`src/rtl/cnn_pkg.sv`:
```
// Shared CNN front-end constants: default image/kernel geometry and the
// derived number of output tiles per frame.
package cnn_pkg;

    localparam int CNN_IMAGE_WIDTH  = 28;
    localparam int CNN_IMAGE_HEIGHT = 28;
    localparam int CNN_KERNEL_SIZE  = 3;
    localparam int CNN_STRIDE       = 1;

    // Number of valid (unpadded) window positions along one axis.
    function automatic int tiles_per_axis(input int dim, input int k, input int s);
        return ((dim - k) / s) + 1;
    endfunction

    localparam int CNN_TILES_X         = tiles_per_axis(CNN_IMAGE_WIDTH, CNN_KERNEL_SIZE, CNN_STRIDE);
    localparam int CNN_TILES_Y         = tiles_per_axis(CNN_IMAGE_HEIGHT, CNN_KERNEL_SIZE, CNN_STRIDE);
    localparam int CNN_TILES_PER_FRAME = CNN_TILES_X * CNN_TILES_Y;

endpackage

```
`src/rtl/line_buffer.sv`:
```
// K-1 image lines stored side by side: one entry per column, bit j holds the
// pixel from j+1 rows above the row currently streaming in.
module line_buffer #(
    parameter int DEPTH = 28,
    parameter int WIDTH = 2
) (
    input  logic                     clk,
    input  logic                     wr_en,
    input  logic [$clog2(DEPTH)-1:0] addr,
    input  logic [WIDTH-1:0]         wr_data,
    output logic [WIDTH-1:0]         rd_data
);

    logic [WIDTH-1:0] mem_r [DEPTH];

    // Column storage; intentionally unreset, every entry is rewritten before use.
    always_ff @(posedge clk) begin
        if (wr_en) begin
            mem_r[addr] <= wr_data;
        end
    end

    assign rd_data = mem_r[addr];

endmodule

```
`src/rtl/conv_window_gen.sv`:
```
// Streams a binary raster image and emits every K x K convolution window
// (valid positions only, configurable stride) to a downstream PE array.
module conv_window_gen
    import cnn_pkg::*;
#(
    parameter int IMAGE_WIDTH  = CNN_IMAGE_WIDTH,
    parameter int IMAGE_HEIGHT = CNN_IMAGE_HEIGHT,
    parameter int KERNEL_SIZE  = CNN_KERNEL_SIZE,
    parameter int STRIDE       = CNN_STRIDE
) (
    input  logic                            clk,
    input  logic                            rst_n,
    input  logic                            pix_valid,
    input  logic                            pix_data,
    output logic                            pix_ready,
    output logic                            tile_valid,
    output logic                            tile_data [KERNEL_SIZE*KERNEL_SIZE],
    input  logic                            tile_ready,
    output logic [$clog2(IMAGE_HEIGHT)-1:0] tile_row,
    output logic [$clog2(IMAGE_WIDTH)-1:0]  tile_col,
    output logic                            frame_done
);

    localparam int K   = KERNEL_SIZE;
    localparam int N   = K * K;
    localparam int XW  = $clog2(IMAGE_WIDTH);
    localparam int YW  = $clog2(IMAGE_HEIGHT);
    localparam int LBW = K - 1;

    localparam logic [XW-1:0] X_FIRST = XW'(K - 1);
    localparam logic [YW-1:0] Y_FIRST = YW'(K - 1);
    localparam logic [XW-1:0] X_LAST  = XW'(IMAGE_WIDTH - 1);
    localparam logic [YW-1:0] Y_LAST  = YW'(IMAGE_HEIGHT - 1);
    localparam logic [XW-1:0] X_STEP  = XW'(STRIDE);
    localparam logic [YW-1:0] Y_STEP  = YW'(STRIDE);
    localparam logic [XW-1:0] X_ONE   = XW'(1'b1);
    localparam logic [YW-1:0] Y_ONE   = YW'(1'b1);
    localparam logic [XW-1:0] X_TMAX  = XW'(tiles_per_axis(IMAGE_WIDTH, K, STRIDE) - 1);
    localparam logic [YW-1:0] Y_TMAX  = YW'(tiles_per_axis(IMAGE_HEIGHT, K, STRIDE) - 1);

    logic [XW-1:0]  x_r;
    logic [YW-1:0]  y_r;
    logic           win_r [N];
    logic           tile_valid_r;
    logic           tile_data_r [N];
    logic [YW-1:0]  tile_row_r;
    logic [XW-1:0]  tile_col_r;
    logic           tile_last_r;

    logic           accept_s;
    logic           emit_s;
    logic [XW-1:0]  dx_s;
    logic [YW-1:0]  dy_s;
    logic [XW-1:0]  col_next_s;
    logic [YW-1:0]  row_next_s;
    logic           last_next_s;
    logic           win_next_s [N];
    logic [LBW-1:0] lb_rd_s;
    logic [LBW-1:0] lb_wr_s;

    assign pix_ready  = !tile_valid_r || tile_ready;
    assign accept_s   = pix_valid && pix_ready;
    assign tile_valid = tile_valid_r;
    assign tile_data  = tile_data_r;
    assign tile_row   = tile_row_r;
    assign tile_col   = tile_col_r;
    assign frame_done = tile_valid_r && tile_ready && tile_last_r;

    line_buffer #(
        .DEPTH (IMAGE_WIDTH),
        .WIDTH (LBW)
    ) u_line_buffer (
        .clk     (clk),
        .wr_en   (accept_s),
        .addr    (x_r),
        .wr_data (lb_wr_s),
        .rd_data (lb_rd_s)
    );

    // Line-buffer write word: new pixel enters bit 0, older lines age by one.
    always_comb begin
        lb_wr_s    = '0;
        lb_wr_s[0] = pix_data;
        for (int j = 1; j < LBW; j++) begin
            lb_wr_s[j] = lb_rd_s[j-1];
        end
    end

    // Next window: shift left one column, right column = this column top-to-bottom.
    always_comb begin
        for (int i = 0; i < N; i++) begin
            win_next_s[i] = win_r[i];
        end
        for (int r = 0; r < K; r++) begin
            for (int c = 0; c < K - 1; c++) begin
                win_next_s[r*K+c] = win_r[r*K+c+1];
            end
        end
        for (int r = 0; r < K - 1; r++) begin
            win_next_s[r*K+K-1] = lb_rd_s[K-2-r];
        end
        win_next_s[N-1] = pix_data;
    end

    // Window completion test and output-map coordinates for the accepted pixel.
    always_comb begin
        dx_s        = x_r - X_FIRST;
        dy_s        = y_r - Y_FIRST;
        col_next_s  = dx_s / X_STEP;
        row_next_s  = dy_s / Y_STEP;
        last_next_s = (row_next_s == Y_TMAX) && (col_next_s == X_TMAX);
        if (accept_s && (x_r >= X_FIRST) && (y_r >= Y_FIRST) &&
            ((dx_s % X_STEP) == '0) && ((dy_s % Y_STEP) == '0)) begin
            emit_s = 1'b1;
        end else begin
            emit_s = 1'b0;
        end
    end

    // Raster position counters and the shift window advance only on accepted pixels.
    always_ff @(posedge clk or negedge rst_n) begin
        if (!rst_n) begin
            x_r <= '0;
            y_r <= '0;
            for (int i = 0; i < N; i++) begin
                win_r[i] <= 1'b0;
            end
        end else if (accept_s) begin
            for (int i = 0; i < N; i++) begin
                win_r[i] <= win_next_s[i];
            end
            if (x_r == X_LAST) begin
                x_r <= '0;
                y_r <= (y_r == Y_LAST) ? '0 : (y_r + Y_ONE);
            end else begin
                x_r <= x_r + X_ONE;
            end
        end
    end

    // Output tile register: load on completion, drop after consumption, else hold.
    always_ff @(posedge clk or negedge rst_n) begin
        if (!rst_n) begin
            tile_valid_r <= 1'b0;
            tile_row_r   <= '0;
            tile_col_r   <= '0;
            tile_last_r  <= 1'b0;
            for (int i = 0; i < N; i++) begin
                tile_data_r[i] <= 1'b0;
            end
        end else if (emit_s) begin
            tile_valid_r <= 1'b1;
            tile_row_r   <= row_next_s;
            tile_col_r   <= col_next_s;
            tile_last_r  <= last_next_s;
            for (int i = 0; i < N; i++) begin
                tile_data_r[i] <= win_next_s[i];
            end
        end else if (tile_ready) begin
            tile_valid_r <= 1'b0;
        end
    end

endmodule

```
`config.mk`:
```
export PLATFORM = asap7
export DESIGN_NAME = conv_window_gen
export DESIGN_NICKNAME = d
export VERILOG_FILES = /design/src/rtl/cnn_pkg.sv /design/src/rtl/line_buffer.sv /design/src/rtl/conv_window_gen.sv
export SDC_FILE = /design/constraint.sdc
export NUM_CORES = 1
export LEC_CHECK = 0
export BUFFER_PORTS_ARGS = -buffer_cell BUFx3_ASAP7_75t_R
export CAP_MARGIN = 10
export CORE_UTILIZATION = 50
export CORNER = WC
export DETAILED_ROUTE_END_ITERATION = 12
export GPL_ROUTABILITY_DRIVEN = 0
export PLACE_DENSITY = 0.66
export SYNTH_ARGS = -nofsm -noshare
export SYNTH_HDL_FRONTEND = slang
export SYNTH_SLANG_ARGS = --single-unit
```
`constraint.sdc`:
```
# times in ps, capacitances in fF
create_clock -name clk -period 520 [get_ports clk]
set_input_delay 52 -clock clk [delete_from_list [all_inputs] [get_ports clk]]
set_output_delay 52 -clock clk [all_outputs]
set_load 2 [all_outputs]
```
==> results of run 1 <==
[cell usage after synthesis]
cell type	count
AO22x2	1
OR2x2	5
OR5x1	2
OA211x2	19
BUFx6f	2
AND2x2	25
INVx1	45
OR3x1	24
DFFASRHQNx1	37
AO21x1	53
OA21x2	42
AOI221x1	2
BUFx12f	2
AND4x1	3
INVx2	2
AOI21x1	7
BUFx3	5
OR4x1	7
AND3x1	16
BUFx2	23
DFFHQNx1	56
NOR2x1	35
OAI21x1	7
TIEHIx1	1
OA22x2	1
AND5x1	3
NAND2x1	67
XOR2x2	1
AO221x1	2
XNOR2x2	6
[state kept, by name, summed over array words and instances (netlist names)]
signal and flops:
tile_col 5, tile_data 9, tile_last_r 1, tile_row 5, tile_valid 1, u_line_buffer.mem_r 56
win_next_s 6, x_r 5, y_r 5
[worst min path at each step]
stage / startpoint / to / slack (ps)
2_1_floorplan: rst_n / tile_col[0]$_DFFE_PN0P_ / 24
3_3_place_gp: tile_row[4]$_DFFE_PN0P_ / tile_row[4]$_DFFE_PN0P_ / 83
3_5_place_dp: tile_last_r$_DFFE_PN0P_ / tile_last_r$_DFFE_PN0P_ / 84
4_1_cts: tile_ready / tile_valid$_DFFE_PN0P_ / 12
5_1_grt: tile_ready / tile_valid$_DFFE_PN0P_ / 10
6_report: tile_ready / tile_valid$_DFFE_PN0P_ / 16
[worst max-delay path, stage by stage (launching register included)]
cell and delay, ps:
DFFASRHQNx1 112, BUFx6f 55, INVx2 64, NAND2x1 23
AND5x1 41, OR4x1 56, OA21x2 40, BUFx5 52
OA21x2 42
[layout by cell type (no fill, tap or decap), drive strengths merged, types with 25 or more instances in the layout]
master     Yosys  layout
NAND2         67      67
NOR2          35      35
DFFHQN        56      56
BUF           32      65
INV           47      49
TIEHI          1      37
AO21          53      53
AND2          25      25
OA21          42      42
DFFASRHQN     37      37
[power by group]
part | total, mW | leakage, nW | internal [mW] | switching (mW)
clock network | 0.101 | 31.6 | 0.0474 | 0.0531
logic | 0.434 | 442 | 0.224 | 0.210
registers | 0.354 | 274 | 0.298 | 0.0557
total | 0.889 | 748 | 0.569 | 0.319
[metal layers]
layer	share of wire (%)	GRT usage (%)
M2	44	20.8
M3	48	16.6
M4	6.9	2.02
M5	1.7	2.53
M6	0	0
M7	0	0
[cell families after synthesis]
kind of cell	after synthesis	synth area share [%]
XOR/XNOR	7	1.68
flip-flops	93	45.3
other	1	0.0653
buffers and inverters	79	7.49
AO/OA/AOI/OAI	134	20.6
AND/OR/NAND/NOR	187	24.9
[timing repair]
| action | in CTS | in global routing |
|---|---|---|
| hold buffers | 5 | 0 |
| gates resized for setup | 0 | 0 |
| setup endpoints to repair | 0 | 0 |
| hold endpoints to repair | 38 | 0 |
[final cells by class]
class | instances | area [sq um] | area share (%)
Tap cell | 84 | 2.45 | 3.29
Tie cell | 37 | 1.62 | 2.17
Inverter | 47 | 2.08 | 2.80
Sequential cell | 93 | 30.4 | 40.8
Clock inverter | 2 | 0.146 | 0.196
Clock buffer | 14 | 1.69 | 2.27
Multi-Input combinational cell | 328 | 31.5 | 42.4
Timing Repair Buffer | 51 | 4.56 | 6.13
==> results.md, run 1 <==
Status:
- The flow ran to the end, and the final reports show no timing, DRC or antenna violations.

Detailed routing:
- The routed length on M4 is 84 microns.
- The number of DRC markers in iteration 0 is 156.
- The first detailed-routing pass took 4 iterations.
- The vias per cell is 6.78.
- For this run, design rule violations remaining after detail routing come to 0.
- The wire length on M3 is 582 microns.
- Dividing the detail-routed wire length by the instance count gives 1.86 microns.
- The remaining number of nets flagged by the antenna check after routing is 0.
- The detailed-route via count is 4449.
- After detailed routing, the wire length on M2 is 531 microns.
- The total wirelength of the detailed-routed design is 1220 microns.

Cells and area:
- The final standard cell utilization of the core is 57.1%.
- The filler cell count is 691.
- In the final design database the tool counted 572 nets.
- The final cell area excluding filler cells is 74.4 sq um.
- Cells with a size suffix above 1 make up 29.5% of the layout.
- The number of inserted diodes is 0.
- From synthesis to final layout, the design area changed by 11.2%.
- The number of cells in the finished layout apart from fillers is 656.

Clock tree:
- Clock-pin slew was measured on the worst setup and hold paths at 39 ps.
- The tree is rooted in a BUFx4.
- The maximum buffer depth of the clock tree is 2.
- Post-CTS timing repair inserted 0 buffers for setup.
- The tree built by TritonCTS fans out to 93 sinks.
- The number of buffers inserted during clock tree synthesis is 9.
- The depth of the CTS H-tree is 3.
- The clock reaches the later pin of the worst-skew pair after 95 ps.
- The TritonCTS clock tree is built.

Setup path:
- In this run the register-to-register setup slack is 25 ps.
- In this run the critical register-to-register path is captured at u_line_buffer.mem_r[11][1]$_DFFE_PP_.
- The timing startpoint of the critical path is x_r[1]$_DFFE_PN0P_.
- The startpoint identified for the worst register-to-register timing path is x_r[1]$_DFFE_PN0P_.
- The category of the most critical setup path is flop to flop.
- The kind of start point of the critical path is a flop.
- The sort of element at the end of the critical path is a flop.
- The cell depth of the worst flop-to-flop path is 8.
- The arrival time at the worst endpoint is 587 ps.
- In this run the worst path has a maximum fanout of 27.
- The required time reported for the critical path endpoint is 611 ps.
- The critical path ends at u_line_buffer.mem_r[11][1]$_DFFE_PP_.

STA:
- The number of pins exceeding their max-slew limit in the final report is 0.
- Measured against its own limit, the worst slew margin works out to 58.5%.
- Once routing completed, OpenROAD measured the worst setup slack at 24.5 ps.
- Summed over all failing endpoints, the final setup total negative slack is 0 ps.
- Setup repair after global routing left no endpoint under its margin.
- The setup violation total in the final timing report is 0.
- The transition at the pin with the smallest max-transition slack is 133 ps.
- The share of the cycle needed by the critical path after routing is 95.3%.
- Counting I/O delays and the setup requirement, the final critical path takes 495 ps.
- Static timing analysis puts the maximum clock frequency at 2020 MHz.
- The smallest hold slack is 16.0 ps.
- The worst-case clock skew is 6.51 ps.
- The final count of hold timing violations was 0.

Yosys:
- The post-synthesis instance area is 67.0 sq um.
- The number of warnings printed during yosys synthesis is 1.
- The sequential-to-total area share from yosys stat is 45.3%.
- Counting flops and latches in the post-synthesis netlist gives 93.
- The synthesized netlist contains 30 unique library cells.
- Synthesis produced a netlist whose cell count is 501.
- Yosys attributes the largest share of cell area to DFFHQNx1 24%, DFFASRHQNx1 21%, NAND2x1 8.8%.
- The mean cell area of the mapped netlist is 0.134 sq um.
- The share of Yosys cell area claimed by the top area cell type is 24.4%.
- Summed over all instances, the cell type with the most area after synthesis is DFFHQNx1.

Global routing:
- Entering global routing, the biggest net connects 31 pins.
- Global routing finished with a remaining overflow of 0.
- The overall routing resource usage is 8.55%.
- The wire length of the first global-routing pass is 1990 microns.
- The via count of the first global-routing pass was 4021.

Placed design:
- At the placement stage, the worst setup path has a slack of 35.3 ps.
- Port buffering added 26 buffers.
- In this run, placement finished with an instance count of 635.
- Once placement finished, the instance area stood at 72.2 sq um.
- Detailed placement finished with a half-perimeter wire length of 831 microns.

Pwr:
- The worst supply voltage drop on vdd is 3620 uV.
- The leakage power is 748 nW.
- The overall power consumption is 889 uW.
- For this design the ratio of total power to cell area is 11900 nW/um^2.

Floorplan:
- The floorplan step set the die height to 13.6 microns.
- From left edge to right edge, the die measures 13.6 microns.
- For this configuration, the core starts out at a cell density of 51.3%.
- The number of I/O pins is 27.
- The floorplan has 42 rows.
- The core region is 130 sq um.
- The full die area is 184 sq um.

Min path:
- The worst min-delay path category is input port to flop.
- The hold-critical path depth is 4.

Run:
- Across the run, the number of max-cap violations was 0.
No activity file was read; power rests on OpenSTA's default activity.
==> run 2: changes to the inputs <==
--- a/config.mk
+++ b/config.mk
@@ -5,8 +5,10 @@
 export SDC_FILE = /design/constraint.sdc
 export NUM_CORES = 1
 export LEC_CHECK = 0
+export ABC_AREA = 1
 export BUFFER_PORTS_ARGS = -buffer_cell BUFx3_ASAP7_75t_R
 export CAP_MARGIN = 10
+export CORE_ASPECT_RATIO = 1.25
 export CORE_UTILIZATION = 50
 export CORNER = WC
 export DETAILED_ROUTE_END_ITERATION = 12
==> results.md, run 2 <==
Cells and area:
- The leading cell type in the layout, fill and taps excluded is NOR2x1.
- The final standard cell utilization of the core is 55.9%.
- The number of inserted diodes is 0.
- The flip-flop count of the largest register after layout is 56.
- The filler cell count is 775.
- Leaving out fill and tap cells, the most frequent cells in the layout are 105 x NOR2x1, 69 x INVx1, 56 x DFFHQNx1.
- The multi-input combinational cells in the finished layout cover a total of 34.7 sq um.
- The register containing the most flip-flops in the final layout is u_line_buffer.mem_r.
- Once layout is complete, the cells apart from fillers number 718.
- The layout cell share with drive strength beyond 1 is 20.3%.
- The sequential standard cell area is 30.4 sq um.
- Compared with the post-synthesis result, the final layout area differs by 10.0%.
- With fillers left out, the area of the finished cells amounts to 78.6 sq um.
- At the end of the flow, the number of nets in the layout was 620.

Pwr:
- The power density relative to cell area is 11600 nW/um^2.
- For this design the static power due to leakage is 780 nW.
- The worst supply voltage drop on vdd is 6750 uV.
- The overall power consumption is 913 uW.

STA:
- The smallest hold slack is 11.8 ps.
- The final setup TNS is 0 ps.
- The normalized max-slew margin is 48.9%.
- The final critical path takes up 89.7% of the cycle.
- Setup violations remaining at the end of the flow were counted as 0.
- The number of pins exceeding their max-slew limit in the final report was 0.
- The clock period minus worst slack is 466 ps.
- The final count of hold timing violations came to 0.
- The transition at the pin with the smallest max-transition slack is 163 ps.
- The worst-case clock skew is 7.72 ps.
- Once routing completed, OpenROAD measured the worst setup slack at 53.5 ps.
- Setup repair after global routing left no endpoint under its margin.
- The highest achievable clock rate is 2140 MHz.

Yosys:
- The sequential-to-total area share from yosys stat is 42.5%.
- The share of Yosys cell area claimed by the top area cell type is 22.8%.
- For this run, the number of Yosys warnings is 1.
- The share of flip-flops with an asynchronous set or reset after synthesis is 39.8%.
- The synthesized design spends more area on one cell type than any other, namely DFFHQNx1.
- The count of distinct cell types in the synthesized netlist is 32.
- The mean cell area of the mapped netlist is 0.131 sq um.
- Summing every instance area after synthesis gives 71.5 sq um.
- Synthesis handed over a netlist of 547 instances.
- Among all flip-flop cells after synthesis, the most frequent one is DFFHQNx1.
- By area the synthesized netlist is led by DFFHQNx1 23%, DFFASRHQNx1 20%, NOR2x1 13%.
- Synthesis inferred 93 register bits.
- In the post-synthesis netlist, the cell with the most instances is NOR2x1.
- The commonest cells after synthesis are 105 x NOR2x1, 69 x INVx1, 56 x DFFHQNx1.

Setup path:
- At the worst endpoint, the required time is 590 ps.
- The arrival time at the worst endpoint is 537 ps.
- The worst setup path is launched from a flop.
- In this design, the stage delay of the slowest critical-path cell is 114 ps.
- In this run the worst path has a maximum fanout of 16.
- The slowest stage of the critical path belongs to the cell DFFASRHQNx1.
- The cell family with the largest share of critical-path delay is simple AND/OR/NAND/NOR gates.
- The critical path buffer and inverter count is 1.
- Traced cell by cell, the critical path runs through BUFx3, NAND2x1, NOR2x1, AND3x1, NOR2x1, AOI21x1.
- The category of the most critical setup path is flop to flop.
- The worst setup path is captured at a flop.
- The worst-case register-to-register setup slack is 54 ps.
- Counting stages on the worst path, the most repeated cell is NOR2x1.

Clock tree:
- The depth of the CTS H-tree is 3.
- Clock-pin slew was measured on the worst setup and hold paths at 40 ps.
- The count of cells resized by post-cts repair is 0.
- The tree built by TritonCTS fans out to 93 sinks.
- The TritonCTS clock tree is built.
- The maximum buffer depth of the clock tree is 2.
- In this run the clock root is driven by a BUFx4.
- Clock tree synthesis inserted a total of 9 buffers.
- The clock latency of the later-clocked register in the worst-skew pair is 94 ps.

Placed design:
- Detailed placement ended at an HPWL of 874 microns.
- Including well taps, the total number of placed cells is 697.
- During placement, the flow inserted port buffers numbering 26.
- The minimum setup slack after placement is 61.1 ps.
- The total placed instance area is 76.6 sq um.

Detailed routing:
- The total DRC errors in the routed layout is 0.
- In this run, the number of DRC markers left after iteration 0 of detailed routing was 50.
- The length of the first detailed-routing pass in iterations is 3.
- The remaining number of nets flagged by the antenna check after routing is 0.
- The vias per cell is 6.03.
- Dividing the detail-routed wire length by the instance count gives 1.68 microns.
- Wires add up to 1200 microns.
- The detailed-route via count is 4333.

Global routing:
- The largest net degree at the start of global routing is 31.
- The first global-routing pass estimated 2010 microns of wire.
- The overall routing resource usage is 8.05%.
- The via count of the first global-routing pass is 4133.
- Global routing finished with a remaining overflow of 0.

Run:
- The tool flagged a number of max-cap violations equal to 0.

Floorplan:
- In this run the count of I/O pins placed on the die edge is 27.
- The floorplan step set the die height to 15.4 microns.
- The initial utilization of the core area, before any placement, comes to 50.8%.
- The die covers 195 sq um.
- The die is 12.7 microns wide.
- The core outline area is 141 sq um.
- The row count is 49.

Min path:
- The worst min-delay path category is input port to async pin.

Status:
- The run finished with clean final reports.
[run 2: cell families (layout without fill, tap and decap cells)]
| logic type | Yosys count | count (layout) | share of synthesized area, % |
|---|---|---|---|
| DFF | 93 | 93 | 42.5 |
| buffers and inverters | 99 | 136 | 8.87 |
| other | 1 | 37 | 0.0612 |
| AOI/OAI and AO/OA | 142 | 142 | 21.1 |
| and+or+nand+nor | 206 | 206 | 26.2 |
| xor gates and xnor gates | 6 | 6 | 1.35 |
[run 2: tightest hold or removal path, cell delays in order]
cell	delay, ps
BUFx2	19
BUFx2	23
BUFx3	65
[run 2: where the power goes]
part	total [mW]	internal, mW	switching [mW]
clock	0.0924	0.0395	0.0529
sequential	0.348	0.295	0.0527
combinational	0.473	0.196	0.277
[run 2: worst paths after layout]
| path | end | cells past startpoint | startpoint |
|---|---|---|---|
| min in group clk | win_next_s[2]$_DFFE_PN0P_ | 4 | pix_valid |
| worst min register to register | tile_row[2]$_DFFE_PN0P_ | 1 | tile_row[2]$_DFFE_PN0P_ |
| max in group asynchronous | win_next_s[7]$_DFFE_PN0P_ | 4 | rst_n |
| worst min-delay path | tile_data[8]$_DFFE_PN0P_ | 3 | rst_n |
| worst max-delay path | u_line_buffer.mem_r[0][1]$_DFFE_PP_ | 6 | x_r[1]$_DFFE_PN0P_ |
| worst max register to register | u_line_buffer.mem_r[0][1]$_DFFE_PP_ | 6 | x_r[1]$_DFFE_PN0P_ |
[run 2: layout make-up]
cell class	instances	share of cell area [%]
Clock buffer	13	1.80
Clock inverter	3	0.297
Inverter	75	4.45
Multi-Input combinational cell	354	44.2
Sequential cell	93	38.6
Tap cell	98	3.63
Tie cell	37	2.06
Timing Repair Buffer	45	4.97
[run 2: layer usage]
layer / vias to the layer above / wire, microns / global-route usage (%)
M7: - / 0 / 0
M6: 0 / 0 / 0
M5: 0 / 17 / 1.83
M4: 16 / 59 / 1.64
M3: 127 / 649 / 17.9
M2: 2380 / 477 / 17.4
M1: 1810 / - / -
[run 2: what timing repair did]
| action | CTS | global route |
|---|---|---|
| hold endpoints to repair | 39 | 0 |
| setup buffers | 0 | 0 |
| hold buffers | 5 | 0 |
==> run 3: changes to the inputs <==
==> constraint.sdc (replaced) <==
# times in ps, capacitances in fF
create_clock -name clk -period 530 [get_ports clk]
set_input_delay 53 -clock clk [delete_from_list [all_inputs] [get_ports clk]]
set_output_delay 53 -clock clk [all_outputs]
set_load 2 [all_outputs]
==> results.md, run 3 (synthesis results as in run 2) <==
Status:
- The flow ran to the end, and the final reports show no timing, DRC or antenna violations.

Cells and area:
- In the layout the commonest cells are 105 x NOR2x1, 69 x INVx1, 56 x DFFHQNx1.
- The post-route netlist has 20.1% of its cells at a drive strength greater than 1.
- The repair_antennas step left the layout with diodes totalling 0.
- The register with the most flip-flops in the final layout is u_line_buffer.mem_r.
- The layout net count is 618.
- The post-synthesis to final-layout area growth is 10.5%.
- The flip-flop count of the largest register after layout is 56.
- The library cell used most frequently in the layout, excluding fill and tap cells, is NOR2x1.
- Once layout is complete, the utilization of the core stands at 56.1%.
- The filler cell count is 756.

Clock tree:
- After clock tree synthesis, the clock-pin slew on the worst setup and hold paths is 42 ps.
- The clock net sink count is 93.
- The depth of the CTS H-tree is 3.
- The number of hold buffers added after cts is 5.
- The setup fix buffers added after clock tree synthesis is 0.
- The clock latency of the later-clocked register in the worst-skew pair is 97 ps.
- The count of cells resized by post-cts repair is 0.
- TritonCTS built the clock tree.
- The number of buffers inserted during clock tree synthesis is 9.
- In this run the clock root is driven by a BUFx4.
- In this run the deepest clock path goes through 2 buffers.

Detailed routing:
- The number of DRC markers in iteration 0 is 72.
- For this block, the routed nets add up to 1230 microns of wire.
- The vias per cell is 6.10.
- The first TritonRoute pass finished after 4 iterations.
- The total DRC errors in the routed layout is 0.
- The remaining number of nets flagged by the antenna check after routing is 0.
- The mean routed wirelength per cell is 1.72 microns.
- The detailed-route via count is 4368.

Floorplan:
- The die outline width is 12.7 microns.
- The initial core utilization is 50.8%.
- The full die area is 195 sq um.
- The number of I/O pins is 27.
- The floorplan step set the die height to 15.4 microns.
- The row count is 49.
- The core outline area is 141 sq um.

STA:
- Clock skew on the completed layout was measured at 7.56 ps.
- The final count of hold timing violations is 0.
- The setup violation total in the final timing report is 0.
- In this run the tightest slew margin relative to its limit is 55.5%.
- Setup repair after global routing left no endpoint under its margin.
- The highest achievable clock rate is 2100 MHz.
- The final critical path takes up 89.9% of the cycle.
- For the pin with the worst max-slew slack, the measured transition is 142 ps.
- The number of pins exceeding their max-slew limit in the final report is 0.
- The clock period minus worst slack is 477 ps.
- The final setup TNS is 0 ps.
- The setup slack of the critical path after layout is 53.3 ps.
- The smallest hold slack is 8.65 ps.

Placed design:
- The count of buffers from port buffering is 26.
- Once detailed placement completed, the half-perimeter wirelength came to 874 microns.
- OpenSTA, run right after detailed placement, puts the worst setup slack at 64.2 ps.

Setup path:
- The sort of element at the end of the critical path is a flop.
- The required time reported for the critical path endpoint is 604 ps.
- The most numerous cell on the critical path is AOI21x1.
- The arrival time at the worst endpoint is 550 ps.
- For this run, the slowest stage of the critical path takes 151 ps.
- The peak fanout along the critical path is 24.
- The kind of start point of the critical path is a flop.
- Among all stages on the critical path, the largest delay is contributed by DFFASRHQNx1.
- Traced cell by cell, the critical path runs through INVx1, NAND2x2, AOI21x1, NOR2x1, NAND2x1, OAI21x1, BUFx6f, AOI21x1.
- The category of the most critical setup path is flop to flop.

Global routing:
- Global routing consumed, over all layers together, 8.17% of the routing resources.
- The via count of the first global-routing pass is 4196.
- For this run the aggregate overflow at the end of global routing stands at 0.
- The wire length of the first global-routing pass is 2020 microns.
- The largest net degree at the start of global routing is 31.

Pwr:
- Summed over all cells, the static leakage comes to 784 nW.
- The worst supply voltage drop on vdd is 4530 uV.
- The power density relative to cell area is 11500 nW/um^2.

Min path:
- In this run the worst hold path is classified as input port to async pin.

Run:
- The tool flagged a number of max-cap violations equal to 0.
[run 3: worst paths after layout]
path	startpoint	endpoint	slack (ps)	cells past startpoint
worst max register to register	x_r[2]$_DFFE_PN0P_	u_line_buffer.mem_r[11][1]$_DFFE_PP_	53	8
max in group asynchronous	rst_n	tile_data[7]$_DFFE_PN0P_	404	4
worst min register to register	tile_row[2]$_DFFE_PN0P_	tile_row[2]$_DFFE_PN0P_	82	1
worst min-delay path	rst_n	win_next_s[7]$_DFFE_PN0P_	9	3
min in group clk	pix_valid	win_next_s[2]$_DFFE_PN0P_	12	4
worst max-delay path	x_r[2]$_DFFE_PN0P_	u_line_buffer.mem_r[11][1]$_DFFE_PP_	53	8
[run 3: layout make-up]
type	instances	area (sq um)	share of cell area (%)
multi-input cells	354	34.7	44.0
flip-flops and latches	93	30.4	38.4
clock inverters	5	0.671	0.849
repair buffers	43	3.75	4.75
tie cells	37	1.62	2.05
well taps	98	2.86	3.62
inverters	75	3.50	4.43
clock buffers	11	1.47	1.86
[run 3: worst max-delay path, delay by kind of cell, from the launching register on]
family                 cells  cell delay [ps]
AOI/OAI and AO/OA          3               82
buffers and inverters      2              117
DFF                        1              151
and+or+nand+nor            3               95
[run 3: power by group]
| part | leakage (nW) | total (mW) | switching, mW | internal [mW] |
|---|---|---|---|---|
| Sequential | 263 | 0.341 | 0.0520 | 0.289 |
| Clock | 34.2 | 0.104 | 0.0576 | 0.0458 |
| Combinational | 487 | 0.463 | 0.272 | 0.190 |
[run 3: layer usage]
metal	share of wire, %	vias to the layer above	routed length, microns	track usage, %
M1	-	1806	-	-
M2	40	2403	488	17.3
M3	53	132	655	18.1
M4	4.9	25	60	1.76
M5	2.0	2	24	2.35
M6	0	0	0	0
M7	0	-	0	0
[run 3: through the flow]
stage,total power [mW],cell area [sq um],instances
after floorplan,0.763,73.0,583
after global placement,0.810,76.5,695
after detailed placement,0.813,76.5,695
after CTS,0.914,79.0,716
after global routing,0.947,79.0,716
final,0.908,79.0,716
